--- src/rtl/mem_sys_sequencer_if.sv ---
// Control/status bundle between the sequencer and memory_system.
// The sequencer (master) drives every memory_system control input and
// reads back the IR contents plus the ALU zero/carry flags.
interface mem_sys_sequencer_if;
  logic [4:0] instruction;
  logic       Z;
  logic       C;
  logic       ir_sclr;
  logic       mar_sclr;
  logic       enaf;
  logic       bank_wr_en;
  logic       ir_en;
  logic       mar_en;
  logic       wr_rdn;
  logic       mdr_alu_n;
  logic       mdr_en;
  logic [2:0] selop;
  logic [1:0] shamt;
  logic [2:0] busB_addr;
  logic [2:0] busC_addr;

  modport master (
    input  instruction, Z, C,
    output ir_sclr, mar_sclr, enaf, bank_wr_en, ir_en, mar_en, wr_rdn,
           mdr_alu_n, mdr_en, selop, shamt, busB_addr, busC_addr
  );

  modport slave (
    output instruction, Z, C,
    input  ir_sclr, mar_sclr, enaf, bank_wr_en, ir_en, mar_en, wr_rdn,
           mdr_alu_n, mdr_en, selop, shamt, busB_addr, busC_addr
  );
endinterface

--- src/rtl/mem_sys_sequencer.sv ---
// Hardwired control FSM for memory_system: fetch (MAR <- PC, MDR <- mem,
// IR <- MDR, PC <- PC+1), decode, then one to three execute micro-steps.
// Outputs are decoded from the state register; DEC and XA additionally
// look at the IR contents (and DEC at the flags) in the same cycle.
module mem_sys_sequencer (
  input  logic                       clk,
  input  logic                       rst,
  input  logic                       start,
  mem_sys_sequencer_if.master        mem,
  output logic                       busy,
  output logic                       halted,
  output logic                       instr_done,
  output logic                       illegal_op
);

  localparam logic [2:0] OP_PASSB  = 3'b000;
  localparam logic [2:0] OP_INC    = 3'b001;
  localparam logic [2:0] ADDR_PC   = 3'd0;
  localparam logic [2:0] ADDR_DPTR = 3'd1;
  localparam logic [2:0] ADDR_A    = 3'd2;
  localparam logic [2:0] ADDR_TEMP = 3'd3;
  localparam logic [2:0] ADDR_ACC  = 3'd4;
  localparam logic [2:0] ADDR_MDR  = 3'd5;

  // Busy states occupy the contiguous range S_CLR..S_XJ.
  localparam logic [4:0] S_IDLE = 5'd0;
  localparam logic [4:0] S_CLR  = 5'd1;
  localparam logic [4:0] S_F0   = 5'd2;
  localparam logic [4:0] S_F1   = 5'd3;
  localparam logic [4:0] S_F2   = 5'd4;
  localparam logic [4:0] S_F3   = 5'd5;
  localparam logic [4:0] S_DEC  = 5'd6;
  localparam logic [4:0] S_L0   = 5'd7;
  localparam logic [4:0] S_L1   = 5'd8;
  localparam logic [4:0] S_L2   = 5'd9;
  localparam logic [4:0] S_S0   = 5'd10;
  localparam logic [4:0] S_S1   = 5'd11;
  localparam logic [4:0] S_S2   = 5'd12;
  localparam logic [4:0] S_XI   = 5'd13;
  localparam logic [4:0] S_XA   = 5'd14;
  localparam logic [4:0] S_XJ   = 5'd15;
  localparam logic [4:0] S_HALT = 5'd16;

  logic [4:0] state;
  logic [4:0] state_nxt;

  // State register; reset forces IDLE at once, even mid-instruction.
  // NOTE: sequential state uses non-blocking (<=) so every flop samples
  // pre-edge values; blocking here would create order-dependent races.
  always_ff @(posedge clk or negedge rst) begin
    if (!rst) state <= S_IDLE;
    else      state <= state_nxt;
  end

  // Next-state logic; DEC dispatches on the opcode and the current flags.
  // NOTE: the default assignment at the top of every always_comb keeps
  // each path fully specified, so no latch is inferred.
  always_comb begin
    state_nxt = S_IDLE;
    case (state)
      S_IDLE: state_nxt = start ? S_CLR : S_IDLE;
      S_CLR:  state_nxt = S_F0;
      S_F0:   state_nxt = S_F1;
      S_F1:   state_nxt = S_F2;
      S_F2:   state_nxt = S_F3;
      S_F3:   state_nxt = S_DEC;
      S_DEC: begin
        casez (mem.instruction)
          5'b00001: state_nxt = S_L0;
          5'b00010: state_nxt = S_S0;
          5'b00011: state_nxt = S_XI;
          5'b00101: state_nxt = mem.Z ? S_XJ : S_F0;
          5'b00110: state_nxt = mem.C ? S_XJ : S_F0;
          5'b01???: state_nxt = S_XA;
          5'b11111: state_nxt = S_HALT;
          default:  state_nxt = S_F0;  // NOP and undefined opcodes
        endcase
      end
      S_L0:   state_nxt = S_L1;
      S_L1:   state_nxt = S_L2;
      S_S0:   state_nxt = S_S1;
      S_S1:   state_nxt = S_S2;
      S_L2, S_S2, S_XI, S_XA, S_XJ: state_nxt = S_F0;
      S_HALT: state_nxt = S_HALT;
      default: state_nxt = S_IDLE;     // unused encodings recover
    endcase
  end

  // Control decode: everything low unless the current state asks for it.
  always_comb begin
    mem.ir_sclr    = 1'b0;
    mem.mar_sclr   = 1'b0;
    mem.enaf       = 1'b0;
    mem.bank_wr_en = 1'b0;
    mem.ir_en      = 1'b0;
    mem.mar_en     = 1'b0;
    mem.wr_rdn     = 1'b0;
    mem.mdr_alu_n  = 1'b0;
    mem.mdr_en     = 1'b0;
    mem.selop      = OP_PASSB;
    mem.shamt      = 2'b00;
    mem.busB_addr  = ADDR_PC;
    mem.busC_addr  = ADDR_PC;
    halted         = 1'b0;
    instr_done     = 1'b0;
    illegal_op     = 1'b0;
    case (state)
      S_CLR: begin
        mem.ir_sclr  = 1'b1;
        mem.mar_sclr = 1'b1;
      end
      S_F0, S_L0, S_S0: begin
        // MAR <- PC for fetch, MAR <- DPTR for load/store.
        mem.busB_addr = (state == S_F0) ? ADDR_PC : ADDR_DPTR;
        mem.mar_en    = 1'b1;
      end
      S_F1, S_L1: begin
        mem.mdr_alu_n = 1'b1;
        mem.mdr_en    = 1'b1;
      end
      S_F2: mem.ir_en = 1'b1;
      S_F3: begin
        mem.selop      = OP_INC;
        mem.bank_wr_en = 1'b1;
      end
      S_DEC: begin
        casez (mem.instruction)
          5'b00000, 5'b11111: instr_done = 1'b1;
          5'b00001, 5'b00010, 5'b00011, 5'b01???: instr_done = 1'b0;
          5'b00101: instr_done = ~mem.Z;
          5'b00110: instr_done = ~mem.C;
          default: begin
            illegal_op = 1'b1;
            instr_done = 1'b1;
          end
        endcase
      end
      S_L2: begin
        mem.busB_addr  = ADDR_MDR;
        mem.busC_addr  = ADDR_A;
        mem.bank_wr_en = 1'b1;
        instr_done     = 1'b1;
      end
      S_S1: begin
        mem.busB_addr = ADDR_ACC;
        mem.mdr_en    = 1'b1;
      end
      S_S2: begin
        mem.wr_rdn = 1'b1;
        instr_done = 1'b1;
      end
      S_XI: begin
        mem.busB_addr  = ADDR_DPTR;
        mem.busC_addr  = ADDR_DPTR;
        mem.selop      = OP_INC;
        mem.bank_wr_en = 1'b1;
        instr_done     = 1'b1;
      end
      S_XA: begin
        mem.busB_addr  = ADDR_TEMP;
        mem.busC_addr  = ADDR_ACC;
        mem.selop      = mem.instruction[2:0];
        mem.enaf       = 1'b1;
        mem.bank_wr_en = 1'b1;
        instr_done     = 1'b1;
      end
      S_XJ: begin
        mem.busB_addr  = ADDR_DPTR;
        mem.busC_addr  = ADDR_PC;
        mem.bank_wr_en = 1'b1;
        instr_done     = 1'b1;
      end
      S_HALT: halted = 1'b1;
      default: ;
    endcase
  end

  // Busy covers every state from CLR through the execute steps.
  assign busy = (state >= S_CLR) && (state <= S_XJ);

endmodule

--- src/flat_wrapper.sv ---
// flat-port wrapper written by rule: the top's interface ports become plain ports
module mem_sys_sequencer_flat 
  (clk, rst, start, busy, halted, instr_done, illegal_op, mem_instruction, mem_Z, mem_C, mem_ir_sclr, mem_mar_sclr, mem_enaf, mem_bank_wr_en, mem_ir_en, mem_mar_en, mem_wr_rdn, mem_mdr_alu_n, mem_mdr_en, mem_selop, mem_shamt, mem_busB_addr, mem_busC_addr);
  mem_sys_sequencer_if mem_i ();
  input  logic clk;
  input  logic rst;
  input  logic start;
  output logic busy;
  output logic halted;
  output logic instr_done;
  output logic illegal_op;
  input wire logic [$bits(mem_i.instruction)-1:0] mem_instruction;
  input wire logic [$bits(mem_i.Z)-1:0] mem_Z;
  input wire logic [$bits(mem_i.C)-1:0] mem_C;
  output wire logic [$bits(mem_i.ir_sclr)-1:0] mem_ir_sclr;
  output wire logic [$bits(mem_i.mar_sclr)-1:0] mem_mar_sclr;
  output wire logic [$bits(mem_i.enaf)-1:0] mem_enaf;
  output wire logic [$bits(mem_i.bank_wr_en)-1:0] mem_bank_wr_en;
  output wire logic [$bits(mem_i.ir_en)-1:0] mem_ir_en;
  output wire logic [$bits(mem_i.mar_en)-1:0] mem_mar_en;
  output wire logic [$bits(mem_i.wr_rdn)-1:0] mem_wr_rdn;
  output wire logic [$bits(mem_i.mdr_alu_n)-1:0] mem_mdr_alu_n;
  output wire logic [$bits(mem_i.mdr_en)-1:0] mem_mdr_en;
  output wire logic [$bits(mem_i.selop)-1:0] mem_selop;
  output wire logic [$bits(mem_i.shamt)-1:0] mem_shamt;
  output wire logic [$bits(mem_i.busB_addr)-1:0] mem_busB_addr;
  output wire logic [$bits(mem_i.busC_addr)-1:0] mem_busC_addr;
  assign mem_i.instruction = mem_instruction;
  assign mem_i.Z = mem_Z;
  assign mem_i.C = mem_C;
  assign mem_ir_sclr = mem_i.ir_sclr;
  assign mem_mar_sclr = mem_i.mar_sclr;
  assign mem_enaf = mem_i.enaf;
  assign mem_bank_wr_en = mem_i.bank_wr_en;
  assign mem_ir_en = mem_i.ir_en;
  assign mem_mar_en = mem_i.mar_en;
  assign mem_wr_rdn = mem_i.wr_rdn;
  assign mem_mdr_alu_n = mem_i.mdr_alu_n;
  assign mem_mdr_en = mem_i.mdr_en;
  assign mem_selop = mem_i.selop;
  assign mem_shamt = mem_i.shamt;
  assign mem_busB_addr = mem_i.busB_addr;
  assign mem_busC_addr = mem_i.busC_addr;
  mem_sys_sequencer u_core (.clk(clk), .rst(rst), .start(start), .mem(mem_i), .busy(busy), .halted(halted), .instr_done(instr_done), .illegal_op(illegal_op));
endmodule
--- config.mk ---
export PLATFORM = ihp-sg13g2
export DESIGN_NAME = mem_sys_sequencer_flat
export DESIGN_NICKNAME = d
export VERILOG_FILES = /design/src/rtl/mem_sys_sequencer_if.sv /design/src/rtl/mem_sys_sequencer.sv /design/src/flat_wrapper.sv
export SDC_FILE = /design/constraint.sdc
export NUM_CORES = 1
export LEC_CHECK = 0
export BUFFER_PORTS_ARGS = -buffer_cell sg13g2_buf_2
export CAP_MARGIN = 20
export CELL_PAD_IN_SITES_DETAIL_PLACEMENT = 0
export CELL_PAD_IN_SITES_GLOBAL_PLACEMENT = 2
export CORE_MARGIN = 22
export CORE_UTILIZATION = 28
export CTS_CLUSTER_DIAMETER = 30
export DETAILED_ROUTE_END_ITERATION = 8
export PLACE_DENSITY_LB_ADDON = 0.1
export SYNTH_ARGS = -nofsm -noshare
export SYNTH_HDL_FRONTEND = slang
export SYNTH_SLANG_ARGS = --single-unit
--- constraint.sdc ---
create_clock -name clk -period 1.36 [get_ports clk]
set_input_delay 0.136 -clock clk [delete_from_list [all_inputs] [get_ports clk]]
set_output_delay 0.136 -clock clk [all_outputs]
set_load 0.05 [all_outputs]
; ---- Word level (Yosys, flattened, before mapping)
; Index checks and enable logic that the tools add are counted.
[totals]
inputBits = 10
elab_cells = 63
register_bits = 5
output_inout_bits = 24
[op_classes]
n_reduce_logical = 13
bitwise = 2
magnitude_cmp = 2
eq_ne = 23
mux = 22
[op_table]
columns = op, count
row1 = one-hot mux 5 bit (12 select lines), 1
row2 = equality test 5 x 4 -> 1 bit (second input constant), 8
row3 = one-hot mux 5 bit (7 select lines), 1
row4 = equality test 5 x 3 -> 1 bit (second input constant), 6
row5 = equality test 5 x 2 -> 1 bit (second input constant), 4
row6 = one-hot mux 3 bit (5 select lines), 1
row7 = 2-to-1 mux 1 bit, 13
row8 = equality test 5 x 1 -> 1 bit (second input constant), 2
row9 = equality test 5 bit (second input constant), 2
row10 = zero test 5 bit, 2
row11 = OR reduction 5 bit, 2
row12 = one-hot mux 3 bit (3 select lines), 1
row13 = 2-to-1 mux 4 bit, 2
row14 = OR reduction 8 bit, 1
row15 = one-hot mux 3 bit (2 select lines), 1
row16 = OR reduction 2 bit, 3
row17 = OR reduction 3 bit, 2
row18 = OR reduction 6 bit, 1
row19 = >= comparator 5 x 1 -> 1 bit (second input constant), 1
row20 = <= comparator 5 x 4 -> 1 bit (second input constant), 1
row21 = OR reduction 4 bit, 1
row22 = one-hot mux 1 bit (3 select lines), 1
row23 = equality test 2 x 1 -> 1 bit (second input constant), 1
row24 = inverter 1 bit, 2
row25 = other kinds (2), 2

; ---- Depth between registers and ports, before layout
; Gate-level depths: netlist of the first run.
[depth]
depth_word = 4
mapped_depth = 5
ltp_nobuf = 4

; ---- Worst setup path after synthesis of the first run
; Ideal clock, no wire load.
[synth_timing]
path_type = register to output
from = register u_core.state[4]
to = output instr_done
n_path_buf = 1
t_required_ns = 1.224
slack_ns = -0.019
path_stages_with_launch = 6
t_arrival_ns = 1.243
path_cell_list = dfrbpq_1 -> buf_4 -> or2_1 -> nor3_1 -> nor2_1 -> o21ai_1
[synth_between]
elab_chain_len = 3
elab_cells_between_ends = 8
classes_between = eq/ne: 6 / mux: 1 / reduce/logical: 1
[synth_rtl]
columns = element, line
row1 = start: declaration, mem_sys_sequencer.sv:44  ; logic [4:0] state;
row2 = start signal: assignment, mem_sys_sequencer.sv:52  ; else state <= state_nxt;
row3 = equality test 5 x 4 -> 1 bit, mem_sys_sequencer.sv:107  ; case (state)
row4 = OR reduction 5 bit (no line), --
row5 = one-hot mux 1 bit (2 select lines) (*), mem_sys_sequencer.sv:107
row6 = end: declaration, flat_wrapper.sv:10  ; output logic instr_done;
; Mark *: on every way between the ends. The rest lies on a longest branch, timed or not.

; ---- Worst setup path in the final report of the first run
[layout_timing]
from = register u_core.state[1]
to = output instr_done
; Same word-level chain as after synthesis.

==> results of run 1 <==
-- cell usage in the layout, fill, tap and decap left out, drive strengths merged --
cell	n
nand2b	8
nor3	7
nor2	12
tielo	2
a22oi	2
nor2b	3
and3	1
inv	10
a21o	1
dfrbpq	5
nand2	5
nand4	2
o21ai	16
or4	1
a221oi	2
a21oi	11
buf	44
nand3b	2
nand3	4
or2	2
nor4	2
and2	4
-- what timing repair did --
item | in CTS | in global routing
resized for setup | 0 | 1
endpoints found under the setup margin | 0 | 1
hold endpoints to repair | 0 | 0
-- layout make-up --
class                           instances  area (um^2)  share of cell area
Multi-Input combinational cell         85          793               0.529
Timing Repair Buffer                   41          357               0.238
Sequential cell                         5          245               0.163
Inverter                                9         56.2              0.0375
Clock buffer                            3         27.2              0.0182
Tie cell                                2         14.5             0.00969
Clock inverter                          1         5.44             0.00363
-- cell families (layout without fill, tap and decap cells) --
group | Yosys count | after routing
and+or+nand+nor | 53 | 53
other | 1 | 2
DFF | 5 | 5
AOI/OAI and AO/OA | 32 | 32
buffers and inverters | 19 | 54
-- final timing paths --
path | startpoint | endpoint | slack, ps | depth (start not counted)
worst max-delay path | u_core.state[1]$_DFF_PN0_ | instr_done | 140 | 6
worst min-delay path | rst | u_core.state[1]$_DFF_PN0_ | 210 | 1
worst max register to register | u_core.state[1]$_DFF_PN0_ | u_core.state[4]$_DFF_PN0_ | 330 | 5
worst min register to register | u_core.state[0]$_DFF_PN0_ | u_core.state[1]$_DFF_PN0_ | 470 | 3
max in group asynchronous | rst | u_core.state[0]$_DFF_PN0_ | 1130 | 1
min in group clk | mem_instruction[4] | u_core.state[2]$_DFF_PN0_ | 270 | 4
-- where the power goes --
group          internal [mW]  switching, mW  total (mW)
logic                  0.251          0.570       0.822
registers              0.273         0.0531       0.326
clock network         0.0453         0.0340      0.0795
-- worst max-delay path, delay by kind of cell, from the launching register on --
kind,cells,cell delay (ps)
buffers and inverters,2,320
AOI/OAI and AO/OA,1,40
and+or+nand+nor,3,330
DFF,1,250
-- metrics by stage --
| stage | utilization | instance area [um^2] | power (mW) |
|---|---|---|---|
| floorplan | - | 1200 | 0.922 |
| CTS | 0.359 | 1500 | 1.23 |
| global placement | 0.352 | 1460 | 1.15 |
| finish | 0.360 | 1500 | 1.23 |
| global route | 0.360 | 1500 | 1.30 |
| detailed placement | 0.352 | 1460 | 1.15 |
-- metal layers --
layer,wire length (um),track usage,vias to the layer above
Metal5,0,0,-
Metal4,14,0,0
Metal3,1470,0.0559,4
Metal2,1860,0.0969,387
Metal1,-,-,447
==> flow_metrics.tcl, run 1 <==
set metrics [dict create \
    io_buffers 31 \
    critPathRequiredTime_ps 1220 \
    yosysMostFrequentCell "o21ai_1" \
    diodes 0 \
    setup_tns_ps 0 \
    yosysUniqueCellTypes 27 \
    yosys-top-cells-area "dfrbpq_1 21%, o21ai_1 12%, a21oi_1 8.4%, nor2_1 6.7%, nand2b_1 6.1%" \
    drc_errors 0 \
    cts_tree "done" \
    dp_hpwl_um 2840 \
    vias 838 \
    die-area_mm2 0.0119 \
    n_tap_cell 0 \
    path_clk_slew_ps 40 \
    slowest_stage "dfrbpq_1" \
    die_w_um 109 \
    layoutNonFillerInstCount 146 \
    crit_path_start_kind "register" \
    setup_violations 0 \
    clock_latency_ps 140 \
    drv_cap 0 \
    relSlewSlack 0.916 \
    rows 17 \
    core-area_mm2 0.00416 \
    reg_top3 "u_core.state (5)" \
    run_status "completed" \
    rsz0062_at_grt "no" \
    cts_root_buffer "buf_2" \
    fmax_ghz 0.819 \
    ys_top_cells_by_count "16 x o21ai_1, 11 x a21oi_1, 11 x nor2_1, 8 x nand2b_1" \
    yosysTopAreaCell "dfrbpq_1" \
    layout-drive-gt1-share 0.274 \
    dr.pass1.iters 4 \
    fin_crit_sh 0.898 \
    drv_slew 0 \
    endpoint_kind "output pin" \
    synth_area_per_cell_um2 10.8 \
    layout_setup_ws_ps 139 \
    placedCellCount 142 \
    clock_skew_ps 1.27 \
    yosys_most_used_dff "dfrbpq_1" \
    overflow 0 \
    ant_nets 0 \
    synth_comb_area_leader "simple AND/OR/NAND/NOR gates" \
    yosys_warnings 1 \
    grt_pass1_vias 861 \
    ctsHtreeMaxLevel 1 \
    initial_core_util 0.284 \
    regMostFlops "u_core.state" \
    ir_drop_mv 3.68 \
    via_per_inst 5.74 \
    grt_max_degree 9 \
    cp_max_fo 8 \
    slowest_delay_ps 250 \
    gp_congestion 0.507 \
    muxShareOfSynthArea 0 \
    hold_ws_ps 207 \
    finalCriticalPeriod_ps 1220 \
    area_growth_pct 26.7 \
    wirelength_um 3350 \
    ios 34 \
    synth_cells 110 \
    ys_seq_elements 5 \
    yosys.area_share.simple 0.403 \
    crit_type "register to output pin" \
    grtUsageTotal 0.0368 \
    antenna_found_initial 0 \
    synth.yosys.seq_area_share 0.207 \
    fillers 303 \
    drv_fanout 0 \
    powerDensity_mw_per_mm2 819 \
    synth_xor_area_frac 0 \
    syn-cell-area_mm2 0.00118 \
    p_leak_nw 169 \
    cts_max_path_buffers 2 \
    avgRoutedWirePerCell_um 22.9 \
    worst_pin_slew_ps 209 \
    worstPathArrival_ps 1090 \
    hp-class "input pin to async pin" \
    die_h_um 109 \
    cts_hold_buf 0 \
    hold_violations 0 \
    clock-sinks 5 \
    synthDominantCellAreaShare 0.207 \
    grt_pass1_wl_um 5040 \
    largest_reg_flops 5 \
    synth_compound_gate_area_share 0.261 \
    path_cells "buf_1 > nand2b_1 > nor3_2 > nor2_1 > o21ai_1 > buf_2" \
    fin_nets 157 \
    postCtsSetupBuffers 0 \
    numCtsBuffers 3 \
    place_ws_ps 272 \
    first_iter_violations 31 \
]
No activity file was read; power rests on OpenSTA's default activity.
==> run 2: changes to the inputs <==
- CORE_MARGIN: 22 -> 30
- RECOVER_POWER: default -> 25
==> flow_metrics.tcl, run 2 (same netlist as run 1, synthesis figures left out) <==
set metrics [dict create \
    placed_area_mm2 0.00146 \
    dp_hpwl_um 3110 \
    drv_fanout 0 \
    layout-drive-gt1-share 0.255 \
    die_w_um 125 \
    io_buffers 31 \
    metal3_length_um 1250 \
    r2r_setup_slack_ps 340 \
    fillers 299 \
    drv_slew 0 \
    fin_nets 156 \
    avgRoutedWirePerCell_um 24.6 \
    ir_drop_mv 4.29 \
    area_growth_pct 25.6 \
    n_tap_cell 0 \
    cp_max_fo 7 \
    endpoint_kind "output pin" \
    layout_commonest_cell "buf_2" \
    grt_pass1_vias 803 \
    worstPathArrival_ps 1090 \
    ant_nets 0 \
    fin_crit_sh 0.900 \
    place_ws_ps 272 \
    crit_path_start_kind "register" \
    cts_tree "done" \
    powerDensity_mw_per_mm2 819 \
    relSlewSlack 0.917 \
    crit_type "register to output pin" \
    p_leak_nw 168 \
    via_per_inst 5.73 \
    die-area_mm2 0.0156 \
    path_clk_slew_ps 40 \
    hp-class "input pin to async pin" \
    die_h_um 125 \
    initial_core_util 0.286 \
    run_status "completed" \
    layout_setup_ws_ps 136 \
    postCtsSetupBuffers 0 \
    cts_hold_buf 0 \
    final_util 0.360 \
    cts_root_buffer "buf_2" \
    wirelength_um 3570 \
    hold_violations 0 \
    worst_pin_slew_ps 209 \
    gp_congestion 0.501 \
    layoutNonFillerInstCount 145 \
    regMostFlops "u_core.state" \
    path_cells "buf_1 > nand2_1 > o21ai_1 > nor2b_1 > buf_2" \
    drt-metal2-wl_um 2290 \
    clock_latency_ps 140 \
    drc_errors 0 \
    antenna_found_initial 0 \
    critPathRequiredTime_ps 1220 \
    r2r_cells 5 \
    largest_reg_flops 5 \
    clock_skew_ps 2.53 \
    timing.rr.end "u_core.state[0]$_DFF_PN0_" \
    dr_wl_metal4_um 34 \
    final_cell_mix "33 x buf_2, 16 x o21ai_1, 11 x nor2_1, 11 x a21oi_1, 10 x buf_1" \
    cp_num_buf_inv 2 \
    hold_ws_ps 247 \
    cp_top_family "buffers and inverters" \
    ctsHtreeMaxLevel 1 \
    regArea_um2 245 \
    final_area_mm2 0.00149 \
    rsz0062_at_grt "no" \
    drv_cap 0 \
    diodes 0 \
    dr.pass1.iters 4 \
    placedCellCount 141 \
    core-area_mm2 0.00413 \
    vias 831 \
    rows 17 \
    finalCriticalPeriod_ps 1220 \
    multi_input_area_um2 793 \
    grtUsageTotal 0.0302 \
    slowest_delay_ps 260 \
    ios 34 \
    cts_max_path_buffers 2 \
    clock-sinks 5 \
    grt_max_degree 9 \
    setup_violations 0 \
    fmax_ghz 0.817 \
    reg_top3 "u_core.state (5)" \
    grt_pass1_wl_um 5300 \
    post_cts_resized 0 \
    numCtsBuffers 3 \
    overflow 0 \
    rr_startpoint "u_core.state[1]$_DFF_PN0_" \
    slowest_stage "dfrbpq_1" \
    first_iter_violations 38 \
]
-- run 2: changes by cell type in the layout (fill, tap and decap cells not counted), sizes merged --
| cell | previous run | this run |
|---|---|---|
| buf | 44 | 43 |
-- run 2: power by group --
part	switching (mW)	internal, mW	total, mW
Clock	0.0376	0.0454	0.0832
Sequential	0.0524	0.273	0.326
Combinational	0.564	0.244	0.808
-- run 2: area by class of cell --
cell class | count | area share
Clock buffer | 3 | 0.0183
Clock inverter | 1 | 0.00366
Inverter | 9 | 0.0379
Multi-Input combinational cell | 85 | 0.534
Sequential cell | 5 | 0.165
Tie cell | 2 | 0.00977
Timing Repair Buffer | 40 | 0.232
-- run 2: per-stage QoR --
stage / setup TNS, ps / total power [mW]
detailed placement: 0 / 1.15
floorplan: -0.236 / 0.922
finish: 0 / 1.22
global route: 0 / 1.31
CTS: 0 / 1.23
global placement: 0 / 1.15
-- run 2: per-layer routing --
layer,up-vias,track usage,share of wire
Metal4,0,0,0.0095
Metal5,-,0,0
Metal3,9,0.0365,0.35
Metal1,446,-,-
Metal2,376,0.0910,0.64
-- run 2: worst register-to-register path, delay by kind of cell (launching register included) --
family / cells / stage delay, ps
buf+inv: 2 / 200
flops: 1 / 260
compound gates: 1 / 100
simple gates: 2 / 330
-- run 2: how the worst max path moves through the flow --
stage | depth (start not counted) | startpoint | slack, ps | to
4_1_cts | 5 | u_core.state[1]$_DFF_PN0_ | 110 | instr_done
3_3_place_gp | 5 | u_core.state[1]$_DFF_PN0_ | 280 | instr_done
6_report | 5 | u_core.state[1]$_DFF_PN0_ | 140 | mem_mdr_alu_n
2_1_floorplan | 4 | u_core.state[4]$_DFF_PN0_ | -0.2 | mem_mar_sclr
5_1_grt | 5 | u_core.state[1]$_DFF_PN0_ | 10 | mem_mdr_alu_n
3_5_place_dp | 5 | u_core.state[1]$_DFF_PN0_ | 270 | instr_done
==> run 3: changes to the inputs <==
- ABC_AREA: default -> 1
- CORE_UTILIZATION: 28 -> 27
==> flow_metrics.tcl, run 3 <==
set metrics [dict create \
    cts_tree "done" \
    fin_crit_sh 0.909 \
    die_w_um 125 \
    gp_congestion 0.496 \
    crit_type "register to output pin" \
    grt_pass1_wl_um 5010 \
    cp_top_family "buffers and inverters" \
    clock_skew_ps 5.25 \
    clock-sinks 5 \
    drt-metal2-wl_um 1920 \
    yosysMostFrequentCell "nor2_1" \
    rsz0062_at_grt "no" \
    diodes 0 \
    powerDensity_mw_per_mm2 764 \
    largest_reg_flops 5 \
    grtUsageTotal 0.0291 \
    synth.yosys.seq_area_share 0.216 \
    cp_max_fo 5 \
    synth_area_per_cell_um2 10.1 \
    ir_drop_mv 9.39 \
    antenna_found_initial 0 \
    cts_max_path_buffers 2 \
    drc_errors 0 \
    worst-path-stages 6 \
    initial_core_util 0.274 \
    fillers 310 \
    path_clk_slew_ps 40 \
    regMostFlops "u_core.state" \
    io_buffers 31 \
    vias 719 \
    hp-class "input pin to async pin" \
    crit_path_start_kind "register" \
    metal3_length_um 1370 \
    reg_top3 "u_core.state (5)" \
    hold_violations 0 \
    drv_cap 0 \
    endpoint_kind "output pin" \
    drv_slew 0 \
    critPathRequiredTime_ps 1220 \
    finalCriticalPeriod_ps 1240 \
    layout-drive-gt1-share 0.343 \
    r2r_cells 6 \
    overflow 0 \
    placedCellCount 139 \
    layoutNonFillerInstCount 143 \
    yosysTopAreaCell "dfrbpq_1" \
    dr.pass1.iters 4 \
    ctsHtreeMaxLevel 1 \
    dp_hpwl_um 2950 \
    yosys_most_used_dff "dfrbpq_1" \
    slowest_delay_ps 240 \
    grt_max_degree 9 \
    layout_commonest_cell "buf_2" \
    cts_root_buffer "buf_2" \
    syn-cell-area_mm2 0.00113 \
    drv_fanout 0 \
    via_per_inst 5.03 \
    die_h_um 125 \
    core-area_mm2 0.00413 \
    area_growth_pct 25.0 \
    final_cell_mix "33 x buf_2, 25 x nor2_1, 15 x nand2_1, 13 x inv_1, 10 x o21ai_1" \
    numCtsBuffers 3 \
    synth_cells 112 \
    yosys_warnings 1 \
    first_iter_violations 31 \
    ios 34 \
    ys_seq_elements 5 \
    ant_nets 0 \
    die-area_mm2 0.0156 \
    cp_num_buf_inv 3 \
    setup_violations 0 \
    fin_nets 154 \
    worstPathArrival_ps 1100 \
    n_tap_cell 0 \
    clock_latency_ps 140 \
    yosysUniqueCellTypes 22 \
    slowest_stage "dfrbpq_1" \
    ys_top_cells_by_count "25 x nor2_1, 15 x nand2_1, 12 x inv_1, 10 x o21ai_1, 6 x nor2_2" \
    path_cells "nor3_2 > inv_2 > nor2_2 > inv_1 > o21ai_1 > buf_2" \
    rows 17 \
    wirelength_um 3290 \
    fmax_ghz 0.809 \
    worst_pin_slew_ps 188 \
    grt_pass1_vias 779 \
    synthDominantCellAreaShare 0.216 \
    dr_wl_metal4_um 1 \
    relSlewSlack 0.925 \
    yosys-top-cells-area "dfrbpq_1 22%, nor2_1 16%, nand2_1 9.6%, o21ai_1 8.0%, inv_1 5.8%" \
    p_leak_nw 172 \
    run_status "completed" \
    setup_tns_ps 0 \
    avgRoutedWirePerCell_um 23.0 \
]
-- run 3: cell families after synthesis --
family / after synthesis / synth area share
AO/OA/AOI/OAI: 15 / 0.128
buffers and inverters: 23 / 0.135
flip-flops: 5 / 0.216
other: 1 / 0.00641
AND/OR/NAND/NOR: 68 / 0.514
-- run 3: layout make-up --
cell class / instances / area, um^2 / area share
timing repair buffer: 31 / 279 / 0.197
clock inverter: 1 / 5.44 / 0.00385
sequential: 5 / 245 / 0.173
clock buffer: 3 / 27.2 / 0.0192
tie: 2 / 14.5 / 0.0103
multi-input combinational: 83 / 728 / 0.514
inverter: 18 / 116 / 0.0821
-- run 3: through the flow --
stage,hold slack (ps),setup WS [ps],power [mW],cell area [um^2],utilization
CTS,203,49.2,1.10,1420,0.343
finish,257,124,1.08,1420,0.342
global route,267,16.0,1.15,1420,0.342
detailed placement,353,207,1.01,1380,0.335
floorplan,233,43.8,0.811,1140,-
global placement,352,216,1.03,1380,0.335
-- run 3: path summary, 6_finish.rpt --
kind / endpoint / slack (ps) / from
max: mem_selop[0] / 120 / u_core.state[4]$_DFF_PN0_
min: u_core.state[4]$_DFF_PN0_ / 260 / rst
max reg2reg: u_core.state[1]$_DFF_PN0_ / 420 / u_core.state[2]$_DFF_PN0_
min reg2reg: u_core.state[0]$_DFF_PN0_ / 470 / u_core.state[3]$_DFF_PN0_
max in group asynchronous: u_core.state[2]$_DFF_PN0_ / 1080 / rst
min in group clk: u_core.state[4]$_DFF_PN0_ / 300 / mem_instruction[2]
-- run 3: repair_timing --
| item | CTS | global route |
|---|---|---|
| hold buffers | 0 | 0 |
| setup endpoints to repair | 0 | 4 |
| resized for setup | 0 | 1 |
| setup buffers | 0 | 0 |
-- run 3: power breakdown --
group          switching (mW)  internal, mW
Clock                  0.0372        0.0454
Combinational           0.491         0.191
Sequential             0.0479         0.269
-- run 3: worst reg2reg max path: cells and delay by family (launching register included) --
family | cells | stage delay [ps]
AOI/OAI and AO/OA | 1 | 90
DFF | 1 | 280
and+or+nand+nor | 3 | 280
buffers and inverters | 2 | 160
-- run 3: metal layers --
layer | vias up | GRT usage | part of all wire
Metal5 | - | 0 | 0
Metal4 | 0 | 0 | 0.00030
Metal3 | 2 | 0.0439 | 0.42
Metal2 | 306 | 0.0763 | 0.58
Metal1 | 411 | - | -
